File: config.mk
export PLATFORM = asap7
export DESIGN_NAME = discrete_filter_scheduler
export DESIGN_NICKNAME = d
export VERILOG_FILES = /design/src/rtl/discrete_filter_scheduler.sv
export SDC_FILE = /design/constraint.sdc
export NUM_CORES = 1
export LEC_CHECK = 0
export BUFFER_PORTS_ARGS = -buffer_cell BUFx2_ASAP7_75t_R
export CAP_MARGIN = 20
export CORE_UTILIZATION = 34
export CORNER = TC
export CTS_BUF_LIST = BUFx8_ASAP7_75t_R
export CTS_CLUSTER_SIZE = 28
export DETAILED_ROUTE_END_ITERATION = 10
export PLACE_DENSITY = 0.58
export SYNTH_ARGS = -nofsm -noshare
export SYNTH_HDL_FRONTEND = slang
export SYNTH_SLANG_ARGS = --single-unit
File: constraint.sdc
# times in ps, capacitances in fF
create_clock -name clk -period 2530 [get_ports clk]
set_input_delay 506 -clock clk [delete_from_list [all_inputs] [get_ports clk]]
set_output_delay 506 -clock clk [all_outputs]
set_load 10 [all_outputs]
File: src/rtl/discrete_filter_scheduler.sv
// Shares one 17x17 multiplier across NUM_CHANNELS first-order low-pass filters, y += (x - y) * alpha.
// Latency: a strobe at cycle T commits all outputs together and pulses sample_done at T + 3*NUM_CHANNELS + 2.
// No backpressure: a strobe that arrives while a pass is running is dropped and sets the sticky overrun flag.
module discrete_filter_scheduler #(
    parameter int NUM_CHANNELS = 4,
    parameter int CLOCK_RATE   = 1000000,
    parameter int SAMPLE_RATE  = 48000
) (
    input  logic                      clk,
    input  logic                      I_RSTn,
    input  logic                      audio_clk_en,
    input  logic [16*NUM_CHANNELS-1:0] in_flat,
    input  logic [16*NUM_CHANNELS-1:0] alpha_flat,
    input  logic                      overrun_clr,
    output logic [16*NUM_CHANNELS-1:0] out_flat,
    output logic                      sample_done,
    output logic                      busy,
    output logic                      overrun
);
    localparam int CW = (NUM_CHANNELS > 1) ? $clog2(NUM_CHANNELS) : 1;
    localparam logic [CW-1:0] LAST_CH = CW'(NUM_CHANNELS - 1);

    generate
        if (NUM_CHANNELS < 1 || NUM_CHANNELS > 16) begin : g_bad_channels
            $error("discrete_filter_scheduler: NUM_CHANNELS must be 1..16");
        end
        if (3 * NUM_CHANNELS + 2 > CLOCK_RATE / SAMPLE_RATE) begin : g_bad_rate
            $error("discrete_filter_scheduler: a sample pass does not fit in one sample period");
        end
    endgenerate

    typedef enum logic [2:0] {IDLE, LOAD, MUL, WRITE, COMMIT} state_t;

    state_t                    state_q, state_d;
    logic [CW-1:0]             ch_q, ch_d;
    logic signed [15:0]        x_q [NUM_CHANNELS];
    logic [15:0]               a_q [NUM_CHANNELS];
    logic signed [15:0]        y_q [NUM_CHANNELS];
    logic signed [16:0]        diff_q, diff_d;
    logic signed [33:0]        prod_q, prod_d;
    logic signed [15:0]        y_new;
    logic [16*NUM_CHANNELS-1:0] out_q;
    logic                      sample_done_q;
    logic                      overrun_q, overrun_d;
    logic                      unused_prod_bits;

    always_comb begin
        state_d = state_q;
        ch_d    = ch_q;
        case (state_q)
            IDLE: begin
                if (audio_clk_en) begin
                    state_d = LOAD;
                    ch_d    = '0;
                end
            end
            LOAD:  state_d = MUL;
            MUL:   state_d = WRITE;
            WRITE: begin
                if (ch_q == LAST_CH) begin
                    state_d = COMMIT;
                end else begin
                    ch_d    = ch_q + CW'(1);
                    state_d = LOAD;
                end
            end
            COMMIT:  state_d = IDLE;
            default: state_d = IDLE;
        endcase
    end

    // Set beats clear so a coincident overrun is never lost.
    always_comb begin
        overrun_d = overrun_q;
        if (audio_clk_en && state_q != IDLE) begin
            overrun_d = 1'b1;
        end else if (overrun_clr) begin
            overrun_d = 1'b0;
        end
    end

    // |x - y| < 2^16 and alpha < 1, so the floored step always fits back into 16 bits.
    always_comb begin
        diff_d = {x_q[ch_q][15], x_q[ch_q]} - {y_q[ch_q][15], y_q[ch_q]};
        prod_d = diff_q * $signed({1'b0, a_q[ch_q]});
        y_new  = y_q[ch_q] + prod_q[31:16];
    end
    assign unused_prod_bits = ^{prod_q[33:32], prod_q[15:0]};

    always_ff @(posedge clk or negedge I_RSTn) begin
        if (!I_RSTn) begin
            state_q       <= IDLE;
            ch_q          <= '0;
            diff_q        <= '0;
            prod_q        <= '0;
            out_q         <= '0;
            sample_done_q <= 1'b0;
            overrun_q     <= 1'b0;
            for (int k = 0; k < NUM_CHANNELS; k++) begin
                x_q[k] <= '0;
                a_q[k] <= '0;
                y_q[k] <= '0;
            end
        end else begin
            state_q       <= state_d;
            ch_q          <= ch_d;
            overrun_q     <= overrun_d;
            sample_done_q <= (state_q == COMMIT);
            if (state_q == IDLE && audio_clk_en) begin
                for (int k = 0; k < NUM_CHANNELS; k++) begin
                    x_q[k] <= in_flat[16*k +: 16];
                    a_q[k] <= alpha_flat[16*k +: 16];
                end
            end
            if (state_q == LOAD) diff_q <= diff_d;
            if (state_q == MUL) prod_q <= prod_d;
            if (state_q == WRITE) y_q[ch_q] <= y_new;
            if (state_q == COMMIT) begin
                for (int k = 0; k < NUM_CHANNELS; k++) begin
                    out_q[16*k +: 16] <= y_q[k];
                end
            end
        end
    end

    assign out_flat    = out_q;
    assign sample_done = sample_done_q;
    assign busy        = (state_q != IDLE);
    assign overrun     = overrun_q;
endmodule
* Yosys cells after proc, flatten, opt, wreduce, memory -nomap -nowiden
Cells that the tools add are included.
** Storage, ports and cells
- Register bits :: 312
- Input bits :: 132
- Word-level logic and storage cells :: 61
- Output and inout bits :: 67
** Cells by class
- Add/sub/neg operators :: 3
- Muxes and demuxes :: 20
- Magnitude comparators :: 2
- Multipliers :: 1
- Reduce and logical (&&, ||, !) cells :: 8
- Equal/unequal tests :: 7
- Bitwise logic cells :: 1
** Operator list (count)
- $mux 16 :: 7
- $bmux 16 s2 :: 3
- $bwmux 64 :: 1
- $demux 16 s2 :: 1
- $mul 17x17->32 :: 1
- $sub 16x16->17 :: 1
- $add 16x16->16 :: 1
- $pmux 3 s4 :: 1
- $eq 3x2->1 const B :: 2
- $mux 3 :: 2
- $mux 2 :: 2
- $ne 2x2->1 const B :: 2
- $pmux 2 s2 :: 1
- $reduce_bool 2->1 :: 2
- $eq 3x1->1 const B :: 1
- $eq 3x3->1 const B :: 1
- $ge 3x3->1 const B :: 1
- $logic_and 1x1->1 :: 3
- $logic_not 3->1 :: 1
- $lt 3x1->1 const B :: 1
- $not 2->3 :: 1
- $reduce_and 3->1 :: 1
- $reduce_bool 3->1 :: 1
- $add 2x1->2 const B :: 1
- other kinds (2) :: 3

* Logic depth before layout (Yosys ltp)
Gate-level depths: netlist of the first run.
- Depth in word-level cells :: 6
- Gate-level depth with buffers :: 34
- Mapped depth without buffers :: 27

* Least setup slack after synthesis of the first run
Ideal clock, no wire load.
- Kind :: register -> register
- Start point :: reg ch_q[0]
- End point :: reg prod_q[30]
- Path buffers :: 8
- Arrival :: 1062.1 ps
- Data required time :: 2501.4 ps
- Cell stages (with the launch flop) :: 34
- Path slack :: 1439.3 ps
- Setup time :: 28.6 ps
- Clock period less this slack :: 1090.7 ps
- Cells stage by stage :: DFFASRHQNx1 BUFx6f BUFx12f BUFx3 BUFx2 BUFx2 BUFx2 AND2x2 AO21x1 OA21x2 BUFx2 BUFx2 NOR2x1 FAx1 INVx1 FAx1 INVx1 FAx1 INVx1 FAx1 INVx1 FAx1 INVx1 FAx1 OR2x2 MAJx2 MAJx2 MAJx2 MAJx2 MAJx2 MAJx2 MAJx2 OA211x2 AOI221x1
** Between the ends
- Longest elaborated chain between the ends :: 5
** Ends and longest elaborated chain
- from (decl) :: line 35 : logic [CW-1:0] ch_q, ch_d;
- from (signal assigned) :: line 106 : ch_q <= ch_d;
- $not 2->3 (implied by the code) :: line 85 : prod_d = diff_q * $signed({1'b0, a_q[ch_q]});
- $bmux 16 s2 :: line 85
- $mux 16 (implied by the code) (2 in a row) :: line 85
- $mul 17x17->32 :: line 85
- to (signal assigned) :: line 116 : if (state_q == MUL) prod_q <= prod_d;
- to (decl) :: line 40 : logic signed [33:0] prod_q, prod_d;
Every way passes these cells. The select of a mux whose other input is x is not followed.
A chain may end at the register's enable or synchronous reset.

* Worst setup path in the final report of the first run
- Start point :: reg ch_q[0]
- End point :: reg prod_q[31]
The elaborated chain is that of the path after synthesis.

==> run metrics, run 1 <==
row count=roughly 120; # DRC=0; most frequent cell after synthesis=INVx1; reg2reg end=prod_q[31]$_DFFE_PN0P_; vias=24980; fin. max-slew vios=0; die area=1233 µm²; total setup buffers inserted after CTS=0; Mapped Cells=around 3000; CP Buf/Inv Count=4; clock sink total=about 300; status=completed; Setup crit end kind=flop; Hold EP=prod_q[18]$_DFFE_PN0P_; Remaining Overflow, GRT=0; largest cells by area after synthesis=DFFASRHQNx1, FAx1, NOR2x1, INVx1, XNOR2x2; largest fanout on the critical path=63; GP Congestion=between 0.5 and 0.6; FF-to-FF setup slack=between 1000 and 1500 ps; global-route wire length before repair=between 10000 and 15000 µm; Clock Skews=~7.1 ps; Mapped Avg Cell Area=around 0.13 µm²; Post-DRT Antenna Nets=0; final setup violation count=0; synthesis-to-layout area growth=9.656%; FFs w/ async S/R, synth=100.0%; DR pass1 iterations=4; R2R cell count=26; register area=112.2 µm²; largest net degree at the start of global routing=~140; Worst Tran Pin Value=around 270 ps; Total Nets Final=~3700; Post-synth top flop=DFFASRHQNx1; number of synthesized register bits=between 200 and 300; Detail Placement HPWL=~6600 µm; FMAX=0.8447 GHz; RSZ-0062 raised after global routing=no; CP Launch Type=flop; maximum capacitance violations=0; setup TNS=0 ps; routed len/inst=around 2.3 µm; Final min period=1184 ps; Yosys top cell area share=around 30%; r2r startpoint=ch_q[0]$_DFFE_PN0P_; final period utilization=between 40% and 50%; post-CTS sizing=0; worst endpoint required time=2599 ps; Clock Pin Slew Worst Setup and Hold Paths=roughly 15 ps; Starting Density=between 30% and 40%; Min-Delay Startpoint=prod_q[18]$_DFFE_PN0P_; Ys Warns=1; gr usage total=under 10%; Port Buffers=between 150 and 200; crit-path max cell delay=138 ps; n_diodes=0; final hold vios=0; Mapped Area=373.0 µm²; hold path depth=1; Crit path max-delay family=adder cells; leading area contributor after synthesis=DFFASRHQNx1; top cells by count, synth=INVx1, NOR2x1, DFFASRHQNx1, FAx1; die height=35.12 µm; die extent in x=between 30 and 40 µm; total wire length=8538 µm; Worst-Skew Late Latency=89 ps; layout cell share with drive strength beyond 1=between 20% and 30%; routed vias/inst=6.783; area taken by multi-input logic gates=between 200 and 250 µm²; Top Ports=199; Hold Path Class=reg2reg; unique cell type count in the Yosys netlist=46; register area share after synthesis=between 30% and 40%; clk root buf=BUFx8; buffer depth of the longest clock path=3; vias in the first global route=between 20000 and 25000; Initial DRC Count=around 700; total CTS buffers=40; Filler Cell Count=about 5500; H-tree depth=2; Placeable Area=between 1000 and 1500 µm²; Critical Path AT=~1300 ps; # hold bufs at CTS=0; CTS tree=done; crit path kind=reg2reg; Slew HR=~16%; critical-path cell with the highest stage delay=FAx1
==> logic make-up after synthesis <==
family	Yosys count	synth area share, %
flops	296	30.08
other cells	1	0.01173
fa+ha+maj	332	16.55
compound gates	522	14.83
buf+inv	754	10.34
simple gates	887	21.05
xor+xnor	166	7.142
==> metal layers <==
metal	up-vias	global-route usage, %	part of all wire (%)	wire length (µm)
M7	-	0	0	0
M2	14472	21.73	42	3560
M6	0	0	0	0
M3	1358	15.54	46	3941
M5	0	1.250	1.8	157
M1	8999	-	-	-
M4	151	2.654	10	878
==> worst max path at each step <==
stage / from / endpoint / slack [ps] / cells after the start
final: ch_q[0]$_DFFE_PN0P_ / prod_q[31]$_DFFE_PN0P_ / 1346 / 26
after global placement: ch_q[0]$_DFFE_PN0P_ / prod_q[31]$_DFFE_PN0P_ / 1366 / 26
after CTS: ch_q[0]$_DFFE_PN0P_ / prod_q[29]$_DFFE_PN0P_ / 1357 / 20
after global routing: ch_q[0]$_DFFE_PN0P_ / prod_q[31]$_DFFE_PN0P_ / 1301 / 26
after floorplan: ch_q[0]$_DFFE_PN0P_ / prod_q[30]$_DFFE_PN0P_ / 1439 / 33
after detailed placement: ch_q[0]$_DFFE_PN0P_ / prod_q[29]$_DFFE_PN0P_ / 1353 / 20
==> final cells by class <==
class | instances | area share (%)
tie cells | 296 | 3.166
well taps | 306 | 2.182
flip-flops and latches | 296 | 27.44
clock buffers | 47 | 2.011
multi-input cells | 1907 | 54.32
inverters | 589 | 6.313
repair buffers | 222 | 4.239
clock inverters | 20 | 0.3351
==> worst register-to-register path, delay by kind of cell, from the launching register on <==
| family | cells | stage delay [ps] |
|---|---|---|
| xor gates and xnor gates | 1 | 48 |
| adders and majority gates | 10 | 490 |
| AOI/OAI and AO/OA | 6 | 200 |
| and+or+nand+nor | 5 | 236 |
| DFF | 1 | 65 |
| buffers and inverters | 4 | 127 |
==> flip-flops by register name, indices dropped and copies added (netlist names) <==
| register | flops |
|---|---|
| diff_q | 17 |
| y_q | 64 |
| x_q | 64 |
| ch_q | 2 |
| out_flat | 64 |
| prod_q | 16 |
| sample_done | 1 |
| state_q | 3 |
| overrun | 1 |
| a_q | 64 |
==> cell usage in the layout, fill, tap and decap left out, types with 14 or more instances in the layout <==
cell type and n:
OA21x2 158, AND3x1 27, FAx1 249, XNOR2x2 120, AND2x2 82, BUFx2 197
OR2x2 88, INVx1 599, OAI21x1 22, OR3x1 41, NAND2x1 216, MAJx2 83
XOR2x2 45, OA211x2 68, BUFx8 48, TIEHIx1 296, BUFx3 19, OR4x1 14
AO21x1 216, NOR2x1 403, DFFASRHQNx1 296
==> metrics by stage <==
step                util, %  cells  worst slack, ps  area, µm²  hold WS, ps
floorplan                 -   3253             1439      385.9        56.11
global placement      36.65   3615             1366      399.0        61.24
detailed placement    36.65   3615             1353      399.0        62.48
CTS                   37.53   3682             1357      408.5        63.12
global route          37.57   3683             1301      409.0        65.39
finish                37.57   3683             1346      409.0        62.48
Power of run 1 is left out: the tool's default activity adds up to more than one toggle a clock period on the data nets, which glitch-free logic cannot reach.
==> run 2, diff against run 1 <==
--- a/config.mk
+++ b/config.mk
@@ -12,7 +12,7 @@
 export CTS_BUF_LIST = BUFx8_ASAP7_75t_R
 export CTS_CLUSTER_SIZE = 28
 export DETAILED_ROUTE_END_ITERATION = 10
-export PLACE_DENSITY = 0.58
+export PLACE_DENSITY = 0.6
 export SYNTH_ARGS = -nofsm -noshare
 export SYNTH_HDL_FRONTEND = slang
 export SYNTH_SLANG_ARGS = --single-unit
==> constraint.sdc (replaced) <==
# times in ps, capacitances in fF
create_clock -name clk -period 1000 [get_ports clk]
set_input_delay 200 -clock clk [delete_from_list [all_inputs] [get_ports clk]]
set_output_delay 200 -clock clk [all_outputs]
set_load 10 [all_outputs]
==> run 2 against run 1 <==
Effect of this change: the flow now finishes with violations (max-slew violations); core utilization rose by 1.1 points; cell count rose by 3.0%; global-route usage increased by 0.19 points; worst setup slack worse by 1300 ps; final area up 2.8%; routed wire length rose by 3.1%; worst hold slack worse by 1.7 ps; sequential cell count did not move; first-iteration DRC count is 8.5% lower; sequential share of layout area decreased by 0.75 points; critical path type unchanged.
==> run metrics, run 2 (synthesis results as in run 1) <==
gr usage total=~8.6%; total wire length=8800 µm; layout cell share with drive strength beyond 1=between 30% and 40%; Slew HR=-6.432%; most common cell after layout, fill and taps aside=INVx1; Hold Path Class=reg2reg; CP Buf/Inv Count=6; Total Nets Final=3846; maximum capacitance violations=0; FMAX=roughly 1.0 GHz; Worst-Skew Late Latency=around 86 ps; Initial DRC Count=~640; Top Ports=around 200; clock sink total=about 300; status=finished with violations; DR pass1 iterations=6; RSZ-0062 raised after global routing=yes; area taken by multi-input logic gates=222.8 µm²; final setup violation count=0; n_diodes=0; final hold vios=0; routed len/inst=between 2 and 2.5 µm; GP Congestion=between 0.5 and 0.6; vias=25718; failing checks=max-slew violations; vias in the first global route=23281; Clock Skews=6.008 ps; Starting Density=around 34%; clk root buf=BUFx8; Placeable Area=~1100 µm²; CTS tree=done; row count=about 120; crit-path max cell delay=about 73 ps; Setup crit end kind=flop; die height=35.12 µm; worst endpoint required time=~1100 ps; Port Buffers=around 200; Worst Tran Pin Value=between 300 and 400 ps; Detail Placement HPWL=6930 µm; # DRC=0; Clock Pin Slew Worst Setup and Hold Paths=~16 ps; Critical Path AT=~1000 ps; largest net degree at the start of global routing=between 150 and 200; global-route wire length before repair=~13000 µm; synthesis-to-layout area growth=12.74%; Hold Worst Slack=60.81 ps; most frequent cells in the layout=INVx1, NOR2x1, DFFASRHQNx1, TIEHIx1, FAx1; buffer depth of the longest clock path=3; Post-DRT Antenna Nets=0; Remaining Overflow, GRT=0; crit path kind=reg2reg; Crit path max-delay family=adder cells; fin. max-slew vios=31; die area=approximately 1200 µm²; die extent in x=approximately 35 µm; Filler Cell Count=5598; critical-path cell with the highest stage delay=DFFASRHQNx1; total CTS buffers=36; routed vias/inst=6.780; H-tree depth=2; Final min period=~1000 ps; register area=112.2 µm²; largest fanout on the critical path=8; final period utilization=97.52%; CP Launch Type=flop
-- run 2: cell count changes in the layout (fill, tap and decap cells not counted), moves of 2 or more --
cell,change
BUFx6f,+18
BUFx8,-7
BUFx12f,+2
BUFx3,+89
AND2x4,+2
INVx1,+2
AND2x2,-2
BUFx10,+2
NOR2x1,-5
NOR2x2,+5
BUFx4,+2
INVx4,+2
BUFx4f,+3
-- run 2: worst register-to-register path, delay by kind of cell (launching register included) --
kind / cells / stage delay, ps
flops: 1 / 73
fa+ha+maj: 10 / 369
compound gates: 4 / 131
buf+inv: 6 / 143
xor+xnor: 3 / 116
simple gates: 6 / 125
-- run 2: per-layer routing --
| layer | wire (µm) | vias up | GRT usage [%] |
|---|---|---|---|
| M1 | - | 9219 | - |
| M2 | 3589 | 14905 | 22.03 |
| M3 | 4218 | 1445 | 16.69 |
| M4 | 837 | 149 | 1.931 |
| M5 | 155 | 0 | 1.211 |
| M6 | 0 | 0 | 0 |
| M7 | 0 | - | 0 |
-- run 2: area by class of cell --
type / count / area share (%)
Clock buffer: 40 / 1.664
Clock inverter: 20 / 0.2497
Inverter: 589 / 6.148
Multi-Input combinational cell: 1907 / 53.00
Sequential cell: 296 / 26.69
Tap cell: 306 / 2.122
Tie cell: 296 / 3.079
Timing Repair Buffer: 339 / 7.056
-- run 2: metrics by stage --
stage	worst slack [ps]	instances	util, %	area [µm²]	TNS, ps
floorplan	0.4859	3253	-	387.5	0
global placement	-10.61	3685	37.31	406.2	-29.11
detailed placement	-15.66	3685	37.31	406.2	-64.28
CTS	-1.109	3752	38.11	414.8	-1.109
global route	-12.22	3793	38.63	420.5	-44.25
finish	24.80	3793	38.63	420.5	0
-- run 2: timing repair --
item                                    CTS  global route
endpoints found under the setup margin   12            13
hold buffers                              0             0
gates resized for setup                   0            20
setup buffers                             7            37
cloned                                    0             2
pin swaps                                 5            39
-- run 2: final timing paths --
check | depth (start not counted) | from | slack (ps) | end
setup / recovery | 29 | ch_q[0]$_DFFE_PN0P_ | 25 | prod_q[31]$_DFFE_PN0P_
hold / removal | 1 | prod_q[18]$_DFFE_PN0P_ | 61 | prod_q[18]$_DFFE_PN0P_
setup reg to reg | 29 | ch_q[0]$_DFFE_PN0P_ | 25 | prod_q[31]$_DFFE_PN0P_
hold reg to reg | 1 | prod_q[18]$_DFFE_PN0P_ | 61 | prod_q[18]$_DFFE_PN0P_
max in group asynchronous | 3 | I_RSTn | 665 | a_q[59]$_DFFE_PN0P_
min in group asynchronous | 1 | I_RSTn | 115 | out_flat[44]$_DFFE_PN0P_
Power of run 2 is left out for the same reason.
==> run 3, diff against run 2 <==
==> constraint.sdc (replaced) <==
# times in ps, capacitances in fF
create_clock -name clk -period 790 [get_ports clk]
set_input_delay 158 -clock clk [delete_from_list [all_inputs] [get_ports clk]]
set_output_delay 158 -clock clk [all_outputs]
set_load 10 [all_outputs]
==> run 3 against run 2 <==
Effect of this change: the run ends with negative setup slack unresolved; clock skew up 2.3 ps; via count up 5.4%; worst hold slack better by 1.1 ps; routed wire length up 2.6%; register-to-register slack worse by 160 ps; final area up 8.4%; die area unchanged; sequential share of layout area down 2.1 points; global-route usage up 0.20 points; worst setup slack worse by 160 ps; cell count up 8.9%; maximum frequency up 4.9%; largest cell class unchanged.
==> run metrics, run 3 (synthesis results as in run 1) <==
status=finished with violations; failing checks=negative setup slack; fin. max-slew vios=0; total CTS buffers=38; r2r startpoint=ch_q[0]$_DFFE_PN0P_; Slew HR=between 10% and 20%; buffer depth of the longest clock path=3; hold path depth=1; Clock Pin Slew Worst Setup and Hold Paths=roughly 15 ps; routed len/inst=between 2 and 2.5 µm; crit path kind=reg2reg; R2R cell count=29; vias=around 27000; final period utilization=117.7%; largest net degree at the start of global routing=between 100 and 150; FF-to-FF setup slack=-140 ps; most common cell after layout, fill and taps aside=INVx1; Worst path depth=29; layout cell share with drive strength beyond 1=approximately 37%; Hold EP=prod_q[18]$_DFFE_PN0P_; CP Launch Type=flop; Remaining Overflow, GRT=0; worst setup margin=-139.9 ps; die extent in x=~35 µm; final setup violation count=30; CP Buf/Inv Count=7; crit-path max cell delay=roughly 60 ps; Worst Tran Pin Value=about 260 ps; Hold Path Class=reg2reg; maximum capacitance violations=0; dpl ws=-158.5 ps; Final min period=around 930 ps; Clock Skews=approximately 8.3 ps; CTS tree=done; gr usage total=under 10%; row count=between 100 and 150; global-route wire length before repair=roughly 14000 µm; routed vias/inst=~6.6; total wire length=~9000 µm; worst endpoint required time=871 ps; Worst-Skew Late Latency=89 ps; H-tree depth=2; GP Congestion=slightly below 0.6; largest fanout on the critical path=7; clk root buf=BUFx8; most used cell, CP=XNOR2x2; Post-DRT Antenna Nets=0; # DRC=0; Filler Cell Count=between 5000 and 6000; die height=35.12 µm; die area=1233 µm²; n_diodes=0; most frequent cells in the layout=INVx1, NOR2x1, BUFx3; synthesis-to-layout area growth=22.26%; clock sink total=~300; DR pass1 iterations=6; Setup crit end kind=flop; Initial DRC Count=about 640; Total Nets Final=4177; Detail Placement HPWL=7213 µm; vias in the first global route=~24000; Port Buffers=approximately 200; final hold vios=0; Starting Density=between 30% and 40%; RSZ-0062 raised after global routing=yes; Min-Delay Startpoint=prod_q[18]$_DFFE_PN0P_; reg2reg end=prod_q[31]$_DFFE_PN0P_; Top Ports=around 200; FMAX=~1.1 GHz; Crit path max-delay family=XOR/XNOR gates; critical-path cell with the highest stage delay=DFFASRHQNx1; Placeable Area=between 1000 and 1500 µm²; Critical Path AT=between 1000 and 1500 ps
==> run 3: timing repair <==
item,4_1_cts,5_1_grt
setup buffers,26,36
gates resized for setup,45,44
pin swaps,57,65
hold buffers,0,0
gates cloned,5,4
endpoints found under the setup margin,32,32
==> run 3: worst max path at each step <==
| stage | start | endpoint | slack [ps] |
|---|---|---|---|
| after floorplan | ch_q[0]$_DFFE_PN0P_ | prod_q[31]$_DFFE_PN0P_ | -203 |
| after global placement | ch_q[0]$_DFFE_PN0P_ | prod_q[31]$_DFFE_PN0P_ | -147 |
| final | ch_q[0]$_DFFE_PN0P_ | prod_q[31]$_DFFE_PN0P_ | -140 |
| after global routing | ch_q[0]$_DFFE_PN0P_ | prod_q[29]$_DFFE_PN0P_ | -165 |
| after detailed placement | ch_q[0]$_DFFE_PN0P_ | prod_q[31]$_DFFE_PN0P_ | -158 |
| after CTS | ch_q[0]$_DFFE_PN0P_ | prod_q[31]$_DFFE_PN0P_ | -134 |
==> run 3: cell type report <==
class	instances	area (µm²)	area share [%]
inverters	589	26.00	5.701
tie cells	296	12.95	2.839
flip-flops and latches	296	112.2	24.61
clock buffers	48	8.398	1.842
repair buffers	668	61.94	13.58
well taps	306	8.923	1.957
clock inverters	20	1.531	0.3357
multi-input cells	1907	224.1	49.14
==> run 3: metal layers <==
| metal | part of all wire, % | wire length, µm | vias to the layer above | global-route usage [%] |
|---|---|---|---|---|
| M4 | 9.8 | 887 | 143 | 1.924 |
| M1 | - | - | 9890 | - |
| M3 | 47 | 4271 | 1515 | 16.78 |
| M7 | 0 | 0 | - | 0 |
| M2 | 41 | 3731 | 15552 | 23.02 |
| M5 | 1.6 | 141 | 2 | 1.175 |
| M6 | 0 | 0 | 0 | 0 |
==> run 3: per-stage QoR <==
step	TNS, ps	util, %	cell area, µm²	hold WS, ps	instances
after floorplan	-4010	-	388.6	56.11	3253
after global placement	-3013	40.00	435.4	59.29	3991
after detailed placement	-3187	40.00	435.4	59.32	3991
after CTS	-2490	41.34	450.0	60.23	4090
after global routing	-3251	41.89	456.0	62.88	4130
final	-2425	41.89	456.0	61.88	4130
Power of run 3 is left out for the same reason.
